<file path="src/rtl/wb_v_scheduler_pkg.sv">
// Shared definitions for the vector write-back scheduler: default sizes,
// RS_v kind encodings and FSM state type.
package wb_v_scheduler_pkg;

  localparam int WB_RS_SIZE   = 8;
  localparam int WB_LANE_SIZE = 8;
  localparam int WB_BEATS     = 4;

  typedef enum logic [1:0] {
    WB_KIND_LOAD  = 2'b00,
    WB_KIND_STORE = 2'b01,
    WB_KIND_ALU   = 2'b10,
    WB_KIND_INV   = 2'b11
  } wb_kind_e;

  typedef enum logic {
    ST_IDLE  = 1'b0,
    ST_BURST = 1'b1
  } wb_state_e;

  function automatic logic wb_kind_valid(input logic [1:0] kind);
    return kind != WB_KIND_INV;
  endfunction

endpackage

</file>
<file path="src/rtl/wb_v_rr_pick.sv">
// Combinational picker: first set bit of i_elig searching upward from i_ptr,
// wrapping modulo N. With i_ptr tied to 0 this is plain lowest-index priority.
module wb_v_rr_pick
  import wb_v_scheduler_pkg::*;
#(
  parameter int N     = WB_RS_SIZE,
  parameter int IDX_W = $clog2(N)
) (
  input  logic [N-1:0]     i_elig,
  input  logic [IDX_W-1:0] i_ptr,
  output logic             o_any,
  output logic [IDX_W-1:0] o_idx
);

  always_comb begin
    int pos;
    pos   = 0;
    o_any = 1'b0;
    o_idx = '0;
    for (int k = 0; k < N; k++) begin
      pos = (int'(i_ptr) + k) % N;
      if (!o_any && i_elig[pos]) begin
        o_any = 1'b1;
        o_idx = IDX_W'(pos);
      end
    end
  end

endmodule

</file>
<file path="src/rtl/wb_v_scheduler.sv">
// Vector write-back scheduler: grants one completed RS_v entry at a time and
// runs it through a locked BEATS-beat burst. Define WB_V_RR_EN for round-robin.
module wb_v_scheduler
  import wb_v_scheduler_pkg::*;
#(
  parameter int RS_SIZE   = WB_RS_SIZE,
  parameter int LANE_SIZE = WB_LANE_SIZE,
  parameter int BEATS     = WB_BEATS,
  parameter int IDX_W     = $clog2(RS_SIZE),
  parameter int BEAT_W    = $clog2(BEATS),
  parameter int LB_W      = BEAT_W + $clog2(LANE_SIZE)
) (
  input  logic                   clk,
  input  logic                   rst,
  input  logic [RS_SIZE-1:0]     req,
  input  logic [2*RS_SIZE-1:0]   req_kind,
  input  logic                   wb_stall,
  output logic                   wb_valid,
  output logic [IDX_W-1:0]       wb_rs_idx,
  output logic [1:0]             wb_kind,
  output logic [BEAT_W-1:0]      wb_beat,
  output logic [LB_W-1:0]        wb_lane_base,
  output logic [RS_SIZE-1:0]     rs_clear,
  output logic                   store_done,
  output logic                   busy
);

  wb_state_e          r_state;
  logic [IDX_W-1:0]   r_idx;
  logic [1:0]         r_kind;
  logic [BEAT_W-1:0]  r_beat;
  logic [RS_SIZE-1:0] r_rs_clear;
  logic               r_store_done;
  logic               r_mask_valid;
  logic [IDX_W-1:0]   r_mask_idx;

  logic [RS_SIZE-1:0] w_elig;
  logic               w_accept;
  logic               w_final;
  logic               w_any;
  logic               w_grant;
  logic [IDX_W-1:0]   w_pick;
  logic [1:0]         w_pick_kind;
  logic [IDX_W-1:0]   w_ptr;
  logic [IDX_W-1:0]   w_next_ptr;

  assign w_accept = (r_state == ST_BURST) && !wb_stall;
  assign w_final  = w_accept && (r_beat == BEAT_W'(BEATS - 1));

  // The completing entry is excluded in its final-accept cycle; from then on
  // the mask keeps it out until the RS drops its request.
  for (genvar gi = 0; gi < RS_SIZE; gi++) begin : g_elig
    assign w_elig[gi] = req[gi]
                     && wb_kind_valid(req_kind[2*gi +: 2])
                     && !(r_mask_valid && (r_mask_idx == IDX_W'(gi)))
                     && !(w_final && (r_idx == IDX_W'(gi)));
  end

  wb_v_rr_pick #(
    .N     (RS_SIZE),
    .IDX_W (IDX_W)
  ) u_pick (
    .i_elig (w_elig),
    .i_ptr  (w_ptr),
    .o_any  (w_any),
    .o_idx  (w_pick)
  );

  assign w_pick_kind = req_kind[int'(w_pick)*2 +: 2];
  assign w_grant     = w_any && ((r_state == ST_IDLE) || w_final);
  assign w_next_ptr  = (w_pick == IDX_W'(RS_SIZE - 1)) ? '0 : w_pick + 1'b1;

`ifdef WB_V_RR_EN
  logic [IDX_W-1:0] r_ptr;

  always_ff @(posedge clk) begin
    if (rst) begin
      r_ptr <= '0;
    end else if (w_grant) begin
      r_ptr <= w_next_ptr;
    end
  end

  assign w_ptr = r_ptr;
`else
  assign w_ptr = '0;
`endif

  always_ff @(posedge clk) begin
    if (rst) begin
      r_state      <= ST_IDLE;
      r_idx        <= '0;
      r_kind       <= '0;
      r_beat       <= '0;
      r_rs_clear   <= '0;
      r_store_done <= 1'b0;
      r_mask_valid <= 1'b0;
      r_mask_idx   <= '0;
    end else begin
      r_rs_clear   <= '0;
      r_store_done <= 1'b0;
      if (r_mask_valid && !req[r_mask_idx]) begin
        r_mask_valid <= 1'b0;
      end
      case (r_state)
        ST_IDLE: begin
          if (w_grant) begin
            r_state <= ST_BURST;
            r_idx   <= w_pick;
            r_kind  <= w_pick_kind;
            r_beat  <= '0;
          end
        end
        ST_BURST: begin
          if (w_final) begin
            r_rs_clear   <= RS_SIZE'(1) << r_idx;
            r_store_done <= (r_kind == WB_KIND_STORE);
            r_mask_valid <= 1'b1;
            r_mask_idx   <= r_idx;
            r_beat       <= '0;
            if (w_grant) begin
              r_idx  <= w_pick;
              r_kind <= w_pick_kind;
            end else begin
              r_state <= ST_IDLE;
            end
          end else if (w_accept) begin
            r_beat <= r_beat + 1'b1;
          end
        end
        default: r_state <= ST_IDLE;
      endcase
    end
  end

  assign wb_valid     = (r_state == ST_BURST);
  assign busy         = (r_state == ST_BURST);
  assign wb_rs_idx    = r_idx;
  assign wb_kind      = r_kind;
  assign wb_beat      = r_beat;
  assign wb_lane_base = LB_W'(r_beat) * LB_W'(LANE_SIZE);
  assign rs_clear     = r_rs_clear;
  assign store_done   = r_store_done;

endmodule

</file>
<file path="config.mk">
export PLATFORM = ihp-sg13g2
export DESIGN_NAME = wb_v_scheduler
export DESIGN_NICKNAME = d
export VERILOG_FILES = /design/src/rtl/wb_v_scheduler_pkg.sv /design/src/rtl/wb_v_rr_pick.sv /design/src/rtl/wb_v_scheduler.sv
export SDC_FILE = /design/constraint.sdc
export NUM_CORES = 1
export LEC_CHECK = 0
export BUFFER_PORTS_ARGS = -buffer_cell sg13g2_buf_1
export CORE_UTILIZATION = 53
export DETAILED_ROUTE_END_ITERATION = 8
export PLACE_DENSITY = 0.82
export SYNTH_ARGS = -nofsm -noshare
export SYNTH_HDL_FRONTEND = slang
export SYNTH_SLANG_ARGS = --single-unit
</file>
<file path="constraint.sdc">
create_clock -name clk -period 2.4 [get_ports clk]
set_input_delay 0.48 -clock clk [delete_from_list [all_inputs] [get_ports clk]]
set_output_delay 0.48 -clock clk [all_outputs]
set_load 0.05 [all_outputs]
</file>
==> metrics.md, run 1 <==
| Metric | Value |
|---|---|
| Num CTS Buffers | `5` |
| Top cell family by delay on the critical path | `simple AND/OR/NAND/NOR gates` |
| FP Rows | `18` |
| Crit. End Element | `register` |
| CP Buf/Inv Count | `1` |
| Post-Route WL | `~5.4 mm` |
| Worst-Skew Late Latency | `roughly 0.2 ns` |
| Syn_area_per_cell | `roughly 15 sq um` |
| Max-fanout violation count | `0` |
| DRC Markers | `0` |
| DR WL Metal4 | `between 150 and 200 um` |
| Max incr delay on CP | `0.28 ns` |
| Vias in the first global route | `1,396` |
| RD Place Congestion | `0.462` |
| Clock skew | `between 0.003 and 0.004 ns` |
| Grt total ovfl | `0` |
| Reg clk slew, reported paths | `roughly 0.04 ns` |
| Starting density of the core | `55.5%` |
| Total iterations of the first detailed-routing run | `4` |
| Status | `complete, no violations` |
| Worst-path fanout max | `7` |
| Rel. slew slack | `slightly below 90%` |
| # nets final | `between 200 and 300` |
| FF-to-FF setup slack | `just over 0.5 ns` |
| FF+latch count, synth | `21` |
| CTS tree | `done` |
| Largest net degree at the start of global routing | `9` |
| Total track usage | `7.20%` |
| Setup TNS | `0 ns` |
| Placed insts | `around 250` |
| Share of the synthesized area in the top cell type | `between 30 and 40%` |
| H-tree Lvls | `2` |
| Hpwl dp | `between 4 and 5 mm` |
| I/O pin total | `50` |
| Antenna-violating nets left | `0` |
| Reg2Reg Depth | `7` |
| Synth Instances | `between 150 and 200` |
| Synth cell types | `30` |
| Fmax | `around 490 MHz` |
| Share of post-route cells with drive strength above 1 | `around 3.2%` |
| Req. time, crit path | `approximately 2.5 ns` |
| Cell Pwr Density | `between 200 and 250 mW/mm^2` |
| VDD IR max | `about 1.5 mV` |
| Slew Viols, Final | `0` |
| Hold Startpoint | `wb_kind[1]$_SDFFE_PP0P_` |
| Number of antenna violations at the first check in global routing | `0` |
| Cts hold-fix bufs | `0` |
| Endpoints failing hold | `0` |
| Port buffer count | `46` |
| Core Region | `0.00477 sq mm` |
| Chip width | `106 um` |
| Synth Warn # | `1` |
| Crit-path slowest cell | `or4_1` |
| Post-cts resize count | `0` |
| Most common cell in the netlist | `inv_1` |
| Hold EP | `store_done$_SDFF_PP0_` |
| Starting DRT DRC Count | `about 160` |
| Synthesized area | `0.00265 sq mm` |
| Final Setup Violations | `0` |
| Worst-margin pin slew | `around 0.29 ns` |
| Post-CTS Setup Inserts | `0` |
| Synth Flop Type | `dfrbpq_1` |
| Sequential area share after synthesis | `38.9%` |
| Clk buf depth | `2` |
| Metal3 WL post-DR | `between 2 and 2.5 mm` |
| N_diodes | `0` |
| Die height | `approximately 110 um` |
| WL per Instance | `21.5 um` |
| Critical path class | `input pin to register` |
| Top post-synthesis cells by area | `dfrbpq_1, mux4_1, inv_1, a221oi_1, nor2_1` |
| Vias/cell | `approximately 5.4` |
| Hold WC Path Type | `register to register` |
| Layout Cells excl Fill | `around 250` |
| CP Launch Type | `input pin` |
| Worst reg2reg path endpoint | `wb_kind[1]$_SDFFE_PP0P_` |
| Arr. time, crit path | `~2.1 ns` |
| RSZ-0062 raised after global routing | `false` |
| Dominant cell type by area after synthesis | `dfrbpq_1` |
| Crit share post-route | `between 80% and 90%` |
| First-pass GRT wire length | `8.84 mm` |
| LEAKAGE | `109 nW` |
| CP cell instances | `buf_1 -> nand3b_1 -> or4_1 -> or3_1 -> a22oi_1 -> and2_1 -> mux4_1 -> a221oi_1` |
| Hold-critical path depth | `1` |
| Max Cap Violations | `0` |
| Fin crit period | `slightly above 2 ns` |
| N_taps | `0` |
| DR vias | `about 1.4k` |
| Clock tree root driver cell | `buf_4` |
| Metal2 wire length | `roughly 3.1 mm` |
| Filler instances | `260` |
| Clk sinks | `21` |
| Reg2reg start | `wb_beat[0]$_SDFFE_PP0P_` |
| Commonest cells post-synth | `inv_1, dfrbpq_1, nor2_1, buf_1, nand2_1` |
| DIE AREA | `~0.011 sq mm` |
| Area growth, synth to finish | `20.6%` |
how the worst max path moves through the flow:
stage | start | end | slack, ns | cells past startpoint
after CTS | wb_stall | wb_kind[1]$_SDFFE_PP0P_ | 0.38 | 8
after global placement | wb_stall | wb_kind[0]$_SDFFE_PP0P_ | 0.24 | 8
after detailed placement | wb_stall | wb_kind[1]$_SDFFE_PP0P_ | 0.18 | 8
final | wb_stall | wb_kind[1]$_SDFFE_PP0P_ | 0.37 | 8
after floorplan | wb_stall | wb_kind[0]$_SDFFE_PP0P_ | 0.46 | 8
after global routing | wb_stall | wb_kind[0]$_SDFFE_PP0P_ | 0.21 | 9
logic make-up (layout without fill, tap and decap cells):
family | after synthesis | after routing | share of synthesized area, %
other cells | 2 | 24 | 0.548
mux | 10 | 10 | 11.4
simple gates | 69 | 69 | 23.9
flops | 21 | 21 | 38.9
compound gates | 36 | 36 | 15.3
buf+inv | 43 | 93 | 10.0
layout by cell type (no fill, tap or decap):
| cell type | instances |
|---|---|
| nand3_1 | 2 |
| nand2b_1 | 4 |
| a221oi_1 | 10 |
| nor3_1 | 6 |
| nand2b_2 | 1 |
| buf_4 | 5 |
| or4_1 | 4 |
| or2_1 | 3 |
| mux2_1 | 4 |
| nor2_2 | 1 |
| nand2_2 | 1 |
| nor2b_1 | 8 |
| nor2_1 | 14 |
| dfrbpq_1 | 21 |
| nand2_1 | 12 |
| nor4_1 | 1 |
| inv_1 | 33 |
| tiehi | 21 |
| or3_1 | 2 |
| a21o_1 | 4 |
| and3_1 | 1 |
| buf_1 | 55 |
| a22oi_1 | 5 |
| tielo | 3 |
| nand3b_1 | 2 |
| nand4_1 | 2 |
| and2_1 | 5 |
| o21ai_1 | 7 |
| mux4_1 | 6 |
| a21oi_1 | 10 |
per-stage QoR:
| step | hold slack, ns | cell area (sq um) | util, % | worst slack (ns) | total power (W) |
|---|---|---|---|---|---|
| after floorplan | 0.302 | 2810 | - | 0.460 | 0.000582 |
| after global routing | 0.318 | 3190 | 67.0 | 0.209 | 0.000807 |
| final | 0.296 | 3190 | 67.0 | 0.375 | 0.000771 |
| after CTS | 0.300 | 3190 | 67.0 | 0.381 | 0.000776 |
| after global placement | 0.289 | 3100 | 65.1 | 0.239 | 0.000612 |
| after detailed placement | 0.288 | 3100 | 65.1 | 0.178 | 0.000613 |
report_power, final:
part | switching, W | total [W] | internal, W
Sequential | 0.00000621 | 0.000488 | 0.000482
Combinational | 0.0000737 | 0.000120 | 0.0000463
Clock | 0.0000823 | 0.000163 | 0.0000805
area by class of cell:
type | count | area [sq um] | share of cell area [%]
flip-flops and latches | 21 | 1030 | 32.2
clock buffers | 5 | 72.6 | 2.27
multi-input cells | 115 | 1340 | 41.9
repair buffers | 55 | 399 | 12.5
inverters | 30 | 163 | 5.11
tie cells | 24 | 174 | 5.45
clock inverters | 3 | 16.3 | 0.511
routing by layer:
metal / GRT usage (%) / vias up / share of wire, %
Metal2: 20.1 / 568 / 58
Metal1: - / 758 / -
Metal3: 10.0 / 50 / 39
Metal5: 0 / - / 0
Metal4: 0 / 0 / 3.3
sequential cells by signal (all words and copies together), names as in the netlist:
register      flops
r_mask_idx        3
store_done        1
wb_beat           2
wb_kind           2
rs_clear          8
busy              1
wb_rs_idx         3
r_mask_valid      1
worst register-to-register path, stage by stage (launching register included):
cell	delay, ns
dfrbpq_1	0.23
nand3b_1	0.24
or4_1	0.28
or3_1	0.19
a22oi_1	0.16
and2_1	0.24
mux4_1	0.27
a221oi_1	0.14
(Power assumes the default switching activity.)
==> inputs of run 2 (changes only) <==
--- a/config.mk
+++ b/config.mk
@@ -6,9 +6,9 @@
 export NUM_CORES = 1
 export LEC_CHECK = 0
 export BUFFER_PORTS_ARGS = -buffer_cell sg13g2_buf_1
-export CORE_UTILIZATION = 53
+export CORE_UTILIZATION = 48
 export DETAILED_ROUTE_END_ITERATION = 8
-export PLACE_DENSITY = 0.82
+export PLACE_DENSITY = 0.78
 export SYNTH_ARGS = -nofsm -noshare
 export SYNTH_HDL_FRONTEND = slang
 export SYNTH_SLANG_ARGS = --single-unit
==> constraint.sdc (replaced) <==
create_clock -name clk -period 1.75 [get_ports clk]
set_input_delay 0.35 -clock clk [delete_from_list [all_inputs] [get_ports clk]]
set_output_delay 0.35 -clock clk [all_outputs]
set_load 0.05 [all_outputs]
==> run 2 against run 1 <==
Against the previous run: utilization decreased by 3.2 points; worst setup slack got worse by 0.27 ns; total power increased by 38%; cell count increased by 7.9%; highest routed layer is now Metal5; first-iteration DRC count decreased by 36%; clock power increased by 32%; die area increased by 6.9%.
==> metrics.md, run 2 (synthesized netlist as in run 1, its figures left out) <==
| Metric | Value |
|---|---|
| Status | `complete, no violations` |
| Die height | `approximately 110 um` |
| Metal3 WL post-DR | `~2.5 mm` |
| DR vias | `between 1k and 1.5k` |
| Post-DP Area | `0.00326 sq mm` |
| Crit. End Element | `register` |
| Post-Route WL | `between 5 and 6 mm` |
| Place WS | `-0.0668 ns` |
| Area growth, synth to finish | `28.0%` |
| Slew Viols, Final | `0` |
| Hold WC Path Type | `register to register` |
| Endpoints failing hold | `0` |
| Grt total ovfl | `0` |
| Crit share post-route | `around 94%` |
| First-pass GRT wire length | `between 8 and 9 mm` |
| Worst-path fanout max | `6` |
| Final worst slack | `between 0.1 and 0.15 ns` |
| Fmax | `between 600 and 700 MHz` |
| Max FFs per register | `8` |
| Clock tree root driver cell | `buf_4` |
| FP Rows | `19` |
| Worst-Skew Late Latency | `about 0.19 ns` |
| RD Place Congestion | `around 0.57` |
| N_taps | `0` |
| Req. time, crit path | `around 1.8 ns` |
| Metal2 wire length | `2.68 mm` |
| Largest net degree at the start of global routing | `9` |
| Total track usage | `under 10%` |
| CP Launch Type | `register` |
| DRC Markers | `0` |
| Max-fanout violation count | `0` |
| Starting DRT DRC Count | `a little over 100` |
| Critical path class | `register to register` |
| Finished Core Util | `a little under two thirds` |
| Cts hold-fix bufs | `0` |
| Chip width | `approximately 110 um` |
| Number of antenna violations at the first check in global routing | `0` |
| CTS tree | `done` |
| Antenna-violating nets left | `0` |
| DR WL Metal4 | `between 300 and 400 um` |
| Crit-path slowest cell | `a221oi_1` |
| H-tree Lvls | `2` |
| Core Region | `about 0.0053 sq mm` |
| Clk sinks | `21` |
| Final Setup Violations | `0` |
| Starting density of the core | `roughly 50%` |
| I/O pin total | `50` |
| Max incr delay on CP | `0.26 ns` |
| Setup TNS | `0 ns` |
| Hpwl dp | `approximately 4.7 mm` |
| Worst-margin pin slew | `0.261 ns` |
| Max Cap Violations | `0` |
| Clk buf depth | `2` |
| WL per Instance | `20.1 um` |
| Arr. time, crit path | `between 1.5 and 2 ns` |
| Vias in the first global route | `between 1k and 1.5k` |
| Total iterations of the first detailed-routing run | `4` |
| Share of post-route cells with drive strength above 1 | `6.59%` |
| Cell Pwr Density | `about 310 mW/mm^2` |
| N_diodes | `0` |
| Rel. slew slack | `between 80% and 90%` |
| Worst hold margin | `between 0.2 and 0.3 ns` |
| Highest-count cells in the layout ignoring fill and taps | `buf_1, inv_1, tiehi, dfrbpq_1, nor2_1` |
| Fin crit period | `about 1.6 ns` |
| Num CTS Buffers | `5` |
| Port buffer count | `46` |
| LEAKAGE | `between 100 and 150 nW` |
| VDD IR max | `roughly 2.3 mV` |
| CP cell instances | `nor2b_1 -> a221oi_1 -> a21o_1 -> a22oi_1 -> buf_2 -> a22oi_1 -> buf_4 -> mux4_1 -> a221oi_1` |
| Vias/cell | `between 5 and 6` |
| Clock skew | `0.00282 ns` |
| Reg clk slew, reported paths | `around 0.040 ns` |
| Most common cell after layout, fill and taps aside | `buf_1` |
| DIE AREA | `roughly 0.012 sq mm` |
| # nets final | `299` |
| Finished Cell Area | `0.00339 sq mm` |
==> run 2: cell count changes in the layout (fill, tap and decap cells not counted) <==
cell and delta:
buf_4 +3, buf_8 +1, dfrbpq_1 -3, buf_1 +13
buf_2 +3, dfrbpq_2 +3
==> run 2: final timing paths <==
| path | slack [ns] | cells past startpoint | startpoint | end |
|---|---|---|---|---|
| worst max-delay path | 0.11 | 9 | r_mask_idx[0]$_SDFFE_PP0P_ | wb_kind[1]$_SDFFE_PP0P_ |
| worst min-delay path | 0.29 | 1 | wb_kind[1]$_SDFFE_PP0P_ | store_done$_SDFF_PP0_ |
| worst max register to register | 0.11 | 9 | r_mask_idx[0]$_SDFFE_PP0P_ | wb_kind[1]$_SDFFE_PP0P_ |
| worst min register to register | 0.29 | 1 | wb_kind[1]$_SDFFE_PP0P_ | store_done$_SDFF_PP0_ |
==> run 2: final cells by class <==
type | count | area, sq um
clock buffers | 5 | 72.6
clock inverters | 3 | 16.3
fillers | 318 | 1920
inverters | 30 | 163
multi-input cells | 115 | 1340
flip-flops and latches | 21 | 1030
tie cells | 24 | 174
repair buffers | 75 | 588
==> run 2: critical path: cells and delay by family, from the launching register on <==
| kind | cells | cell delay (ns) |
|---|---|---|
| buffers and inverters | 2 | 0.24 |
| flip-flops | 1 | 0.24 |
| AO/OA/AOI/OAI | 5 | 0.78 |
| multiplexers | 1 | 0.13 |
| AND/OR/NAND/NOR | 1 | 0.11 |
==> run 2: per-stage QoR <==
stage | instances | total power, W
after floorplan | 203 | 0.000801
after global placement | 261 | 0.000849
after detailed placement | 261 | 0.000850
after CTS | 269 | 0.00107
after global routing | 273 | 0.00111
final | 273 | 0.00106
==> run 2: what timing repair did <==
action                                  in CTS  in global routing
endpoints found under the setup margin       0                  5
endpoints found under the hold margin        0                  0
resized for setup                            0                  2
setup buffers                                0                  4
==> run 2: where the power goes <==
part / internal [W] / total [W] / switching, W
Clock: 0.000110 / 0.000215 / 0.000105
Sequential: 0.000663 / 0.000671 / 0.00000798
Combinational: 0.0000740 / 0.000177 / 0.000103
==> run 2: metal layers <==
layer   GRT usage (%)  part of all wire (%)  vias up
Metal5              0                 0.091        -
Metal3           10.7                    45       48
Metal2           16.1                    49      631
Metal1              -                     -      797
Metal4          0.484                   6.2        2
==> inputs of run 3 (changes only) <==
--- a/config.mk
+++ b/config.mk
@@ -6,9 +6,9 @@
 export NUM_CORES = 1
 export LEC_CHECK = 0
 export BUFFER_PORTS_ARGS = -buffer_cell sg13g2_buf_1
-export CORE_UTILIZATION = 48
+export CORE_UTILIZATION = 55
 export DETAILED_ROUTE_END_ITERATION = 8
-export PLACE_DENSITY = 0.78
+export PLACE_DENSITY = 0.84
 export SYNTH_ARGS = -nofsm -noshare
 export SYNTH_HDL_FRONTEND = slang
 export SYNTH_SLANG_ARGS = --single-unit
==> constraint.sdc (replaced) <==
create_clock -name clk -period 2 [get_ports clk]
set_input_delay 0.4 -clock clk [delete_from_list [all_inputs] [get_ports clk]]
set_output_delay 0.4 -clock clk [all_outputs]
set_load 0.05 [all_outputs]
==> run 3 against run 2 <==
Against the previous run: die area decreased by 8.8%; cell count decreased by 5.9%; global-route usage increased by 0.92 points; combinational power decreased by 18%; critical path depth decreased by 1; total power decreased by 18%; worst hold slack improved by 0.017 ns; count of clock-buffer cells in the layout unchanged; critical path type unchanged; largest power group unchanged; highest routed layer is now Metal4.
==> metrics.md, run 3 (synthesized netlist as in run 1, its figures left out) <==
| Metric | Value |
|---|---|
| Endpoints failing hold | `0` |
| Layout Cells excl Fill | `257` |
| Starting density of the core | `roughly 60%` |
| Status | `complete, no violations` |
| Worst-margin pin slew | `around 0.33 ns` |
| Reg clk slew, reported paths | `~0.060 ns` |
| CP Launch Type | `register` |
| VDD IR max | `1.81 mV` |
| Slew Viols, Final | `0` |
| Clock tree root driver cell | `buf_2` |
| Placed insts | `approximately 250` |
| Total iterations of the first detailed-routing run | `4` |
| Setup TNS | `0 ns` |
| FP Rows | `17` |
| CP cell instances | `nor2b_1 -> a221oi_1 -> a21o_1 -> a22oi_1 -> buf_1 -> a22oi_1 -> mux4_1 -> a221oi_1` |
| Total track usage | `7.54%` |
| N_taps | `0` |
| Critical path class | `register to register` |
| Chip width | `around 100 um` |
| WL per Instance | `roughly 21 um` |
| Post-Route WL | `about 5.5 mm` |
| DIE AREA | `0.0109 sq mm` |
| Crit-path slowest cell | `a221oi_1` |
| Largest net degree at the start of global routing | `9` |
| Area growth, synth to finish | `20.7%` |
| Max Cap Violations | `0` |
| Number of antenna violations at the first check in global routing | `0` |
| Port buffer count | `between 40 and 50` |
| Worst-path fanout max | `8` |
| Crit. End Element | `register` |
| Clk buf depth | `2` |
| CTS tree | `done` |
| Post-cts resize count | `0` |
| Hold WC Path Type | `register to register` |
| DRC Markers | `0` |
| Metal2 wire length | `3.11 mm` |
| Starting DRT DRC Count | `around 110` |
| RD Place Congestion | `0.469` |
| Max-fanout violation count | `0` |
| Share of post-route cells with drive strength above 1 | `3.11%` |
| First-pass GRT wire length | `slightly above 9 mm` |
| Worst-Skew Late Latency | `~0.2 ns` |
| Grt total ovfl | `0` |
| Core Region | `between 0.004 and 0.005 sq mm` |
| RSZ-0062 raised after global routing | `false` |
| Max FFs per register | `8` |
| N_diodes | `0` |
| Hpwl dp | `4.65 mm` |
| H-tree Lvls | `2` |
| DR WL Metal4 | `214 um` |
| Vias in the first global route | `1,474` |
| Clock skew | `0.00669 ns` |
| Rel. slew slack | `just under 90%` |
| Num CTS Buffers | `5` |
| Clk sinks | `21` |
| Fin crit period | `approximately 1.8 ns` |
| DR vias | `roughly 1.4k` |
| Cell Pwr Density | `273 mW/mm^2` |
| Post-CTS Setup Inserts | `0` |
| Arr. time, crit path | `about 1.9 ns` |
| Vias/cell | `approximately 5.6` |
| Max incr delay on CP | `between 0.3 and 0.4 ns` |
| Antenna-violating nets left | `0` |
| Crit share post-route | `around nine tenths` |
| Fmax | `between 500 and 600 MHz` |
| LEAKAGE | `86.3 nW` |
| # nets final | `between 200 and 300` |
| Final Setup Violations | `0` |
| Most common cell after layout, fill and taps aside | `buf_1` |
| Worst hold margin | `between 0.3 and 0.4 ns` |
| Cts hold-fix bufs | `0` |
| Highest-count cells in the layout ignoring fill and taps | `buf_1, inv_1, dfrbpq_1, tiehi, nor2_1` |
| Metal3 WL post-DR | `~2.2 mm` |
| Die height | `104 um` |
| Req. time, crit path | `about 2.1 ns` |
| I/O pin total | `50` |
[run 3: cell types whose count changed in the layout (fill, tap and decap cells not counted)]
cell / before / now
buf_4: 8 / 0
dfrbpq_1: 18 / 21
buf_8: 1 / 0
buf_1: 68 / 59
dfrbpq_2: 3 / 0
buf_2: 3 / 5
[run 3: per-stage QoR]
stage          setup slack, ns  total power [W]  cell area, sq um  utilization, %
5_1_grt                 0.0702         0.000909              3200            72.4
4_1_cts                  0.219         0.000875              3200            72.4
6_report                 0.187         0.000872              3200            72.4
2_1_floorplan           0.0849         0.000699              2810               -
3_3_place_gp            0.0995         0.000734              3130            71.0
3_5_place_dp            0.0398         0.000736              3130            71.0
[run 3: worst max-delay path: cells and delay by family, from the launching register on]
| family | cells | cell delay (ns) |
|---|---|---|
| flip-flops | 1 | 0.27 |
| AND/OR/NAND/NOR | 1 | 0.12 |
| AO/OA/AOI/OAI | 5 | 0.99 |
| multiplexers | 1 | 0.20 |
| buffers and inverters | 1 | 0.11 |
[run 3: path summary, 6_finish.rpt]
kind | start | to | slack [ns] | cells past startpoint
setup / recovery | r_mask_idx[0]$_SDFFE_PP0P_ | wb_kind[0]$_SDFFE_PP0P_ | 0.19 | 8
hold / removal | wb_kind[1]$_SDFFE_PP0P_ | store_done$_SDFF_PP0_ | 0.31 | 1
setup reg to reg | r_mask_idx[0]$_SDFFE_PP0P_ | wb_kind[0]$_SDFFE_PP0P_ | 0.19 | 8
hold reg to reg | wb_kind[1]$_SDFFE_PP0P_ | store_done$_SDFF_PP0_ | 0.31 | 1
[run 3: power by group]
part | switching, W | total [W] | internal, W
logic | 0.0000896 | 0.000145 | 0.0000556
registers | 0.00000663 | 0.000582 | 0.000576
clock network | 0.0000898 | 0.000144 | 0.0000544
[run 3: metal layers]
metal / GRT usage, % / vias to the layer above / share of wire [%]
Metal5: 0 / - / 0
Metal4: 0 / 0 / 3.9
Metal1: - / 767 / -
Metal2: 20.6 / 623 / 56
Metal3: 10.9 / 50 / 40
[run 3: final cells by class]
type                    count  area (sq um)
repair buffers             59           428
clock buffers               5          45.4
flip-flops and latches     21          1030
fillers                   232          1220
multi-input cells         115          1340
tie cells                  24           174
inverters                  30           163
clock inverters             3          16.3
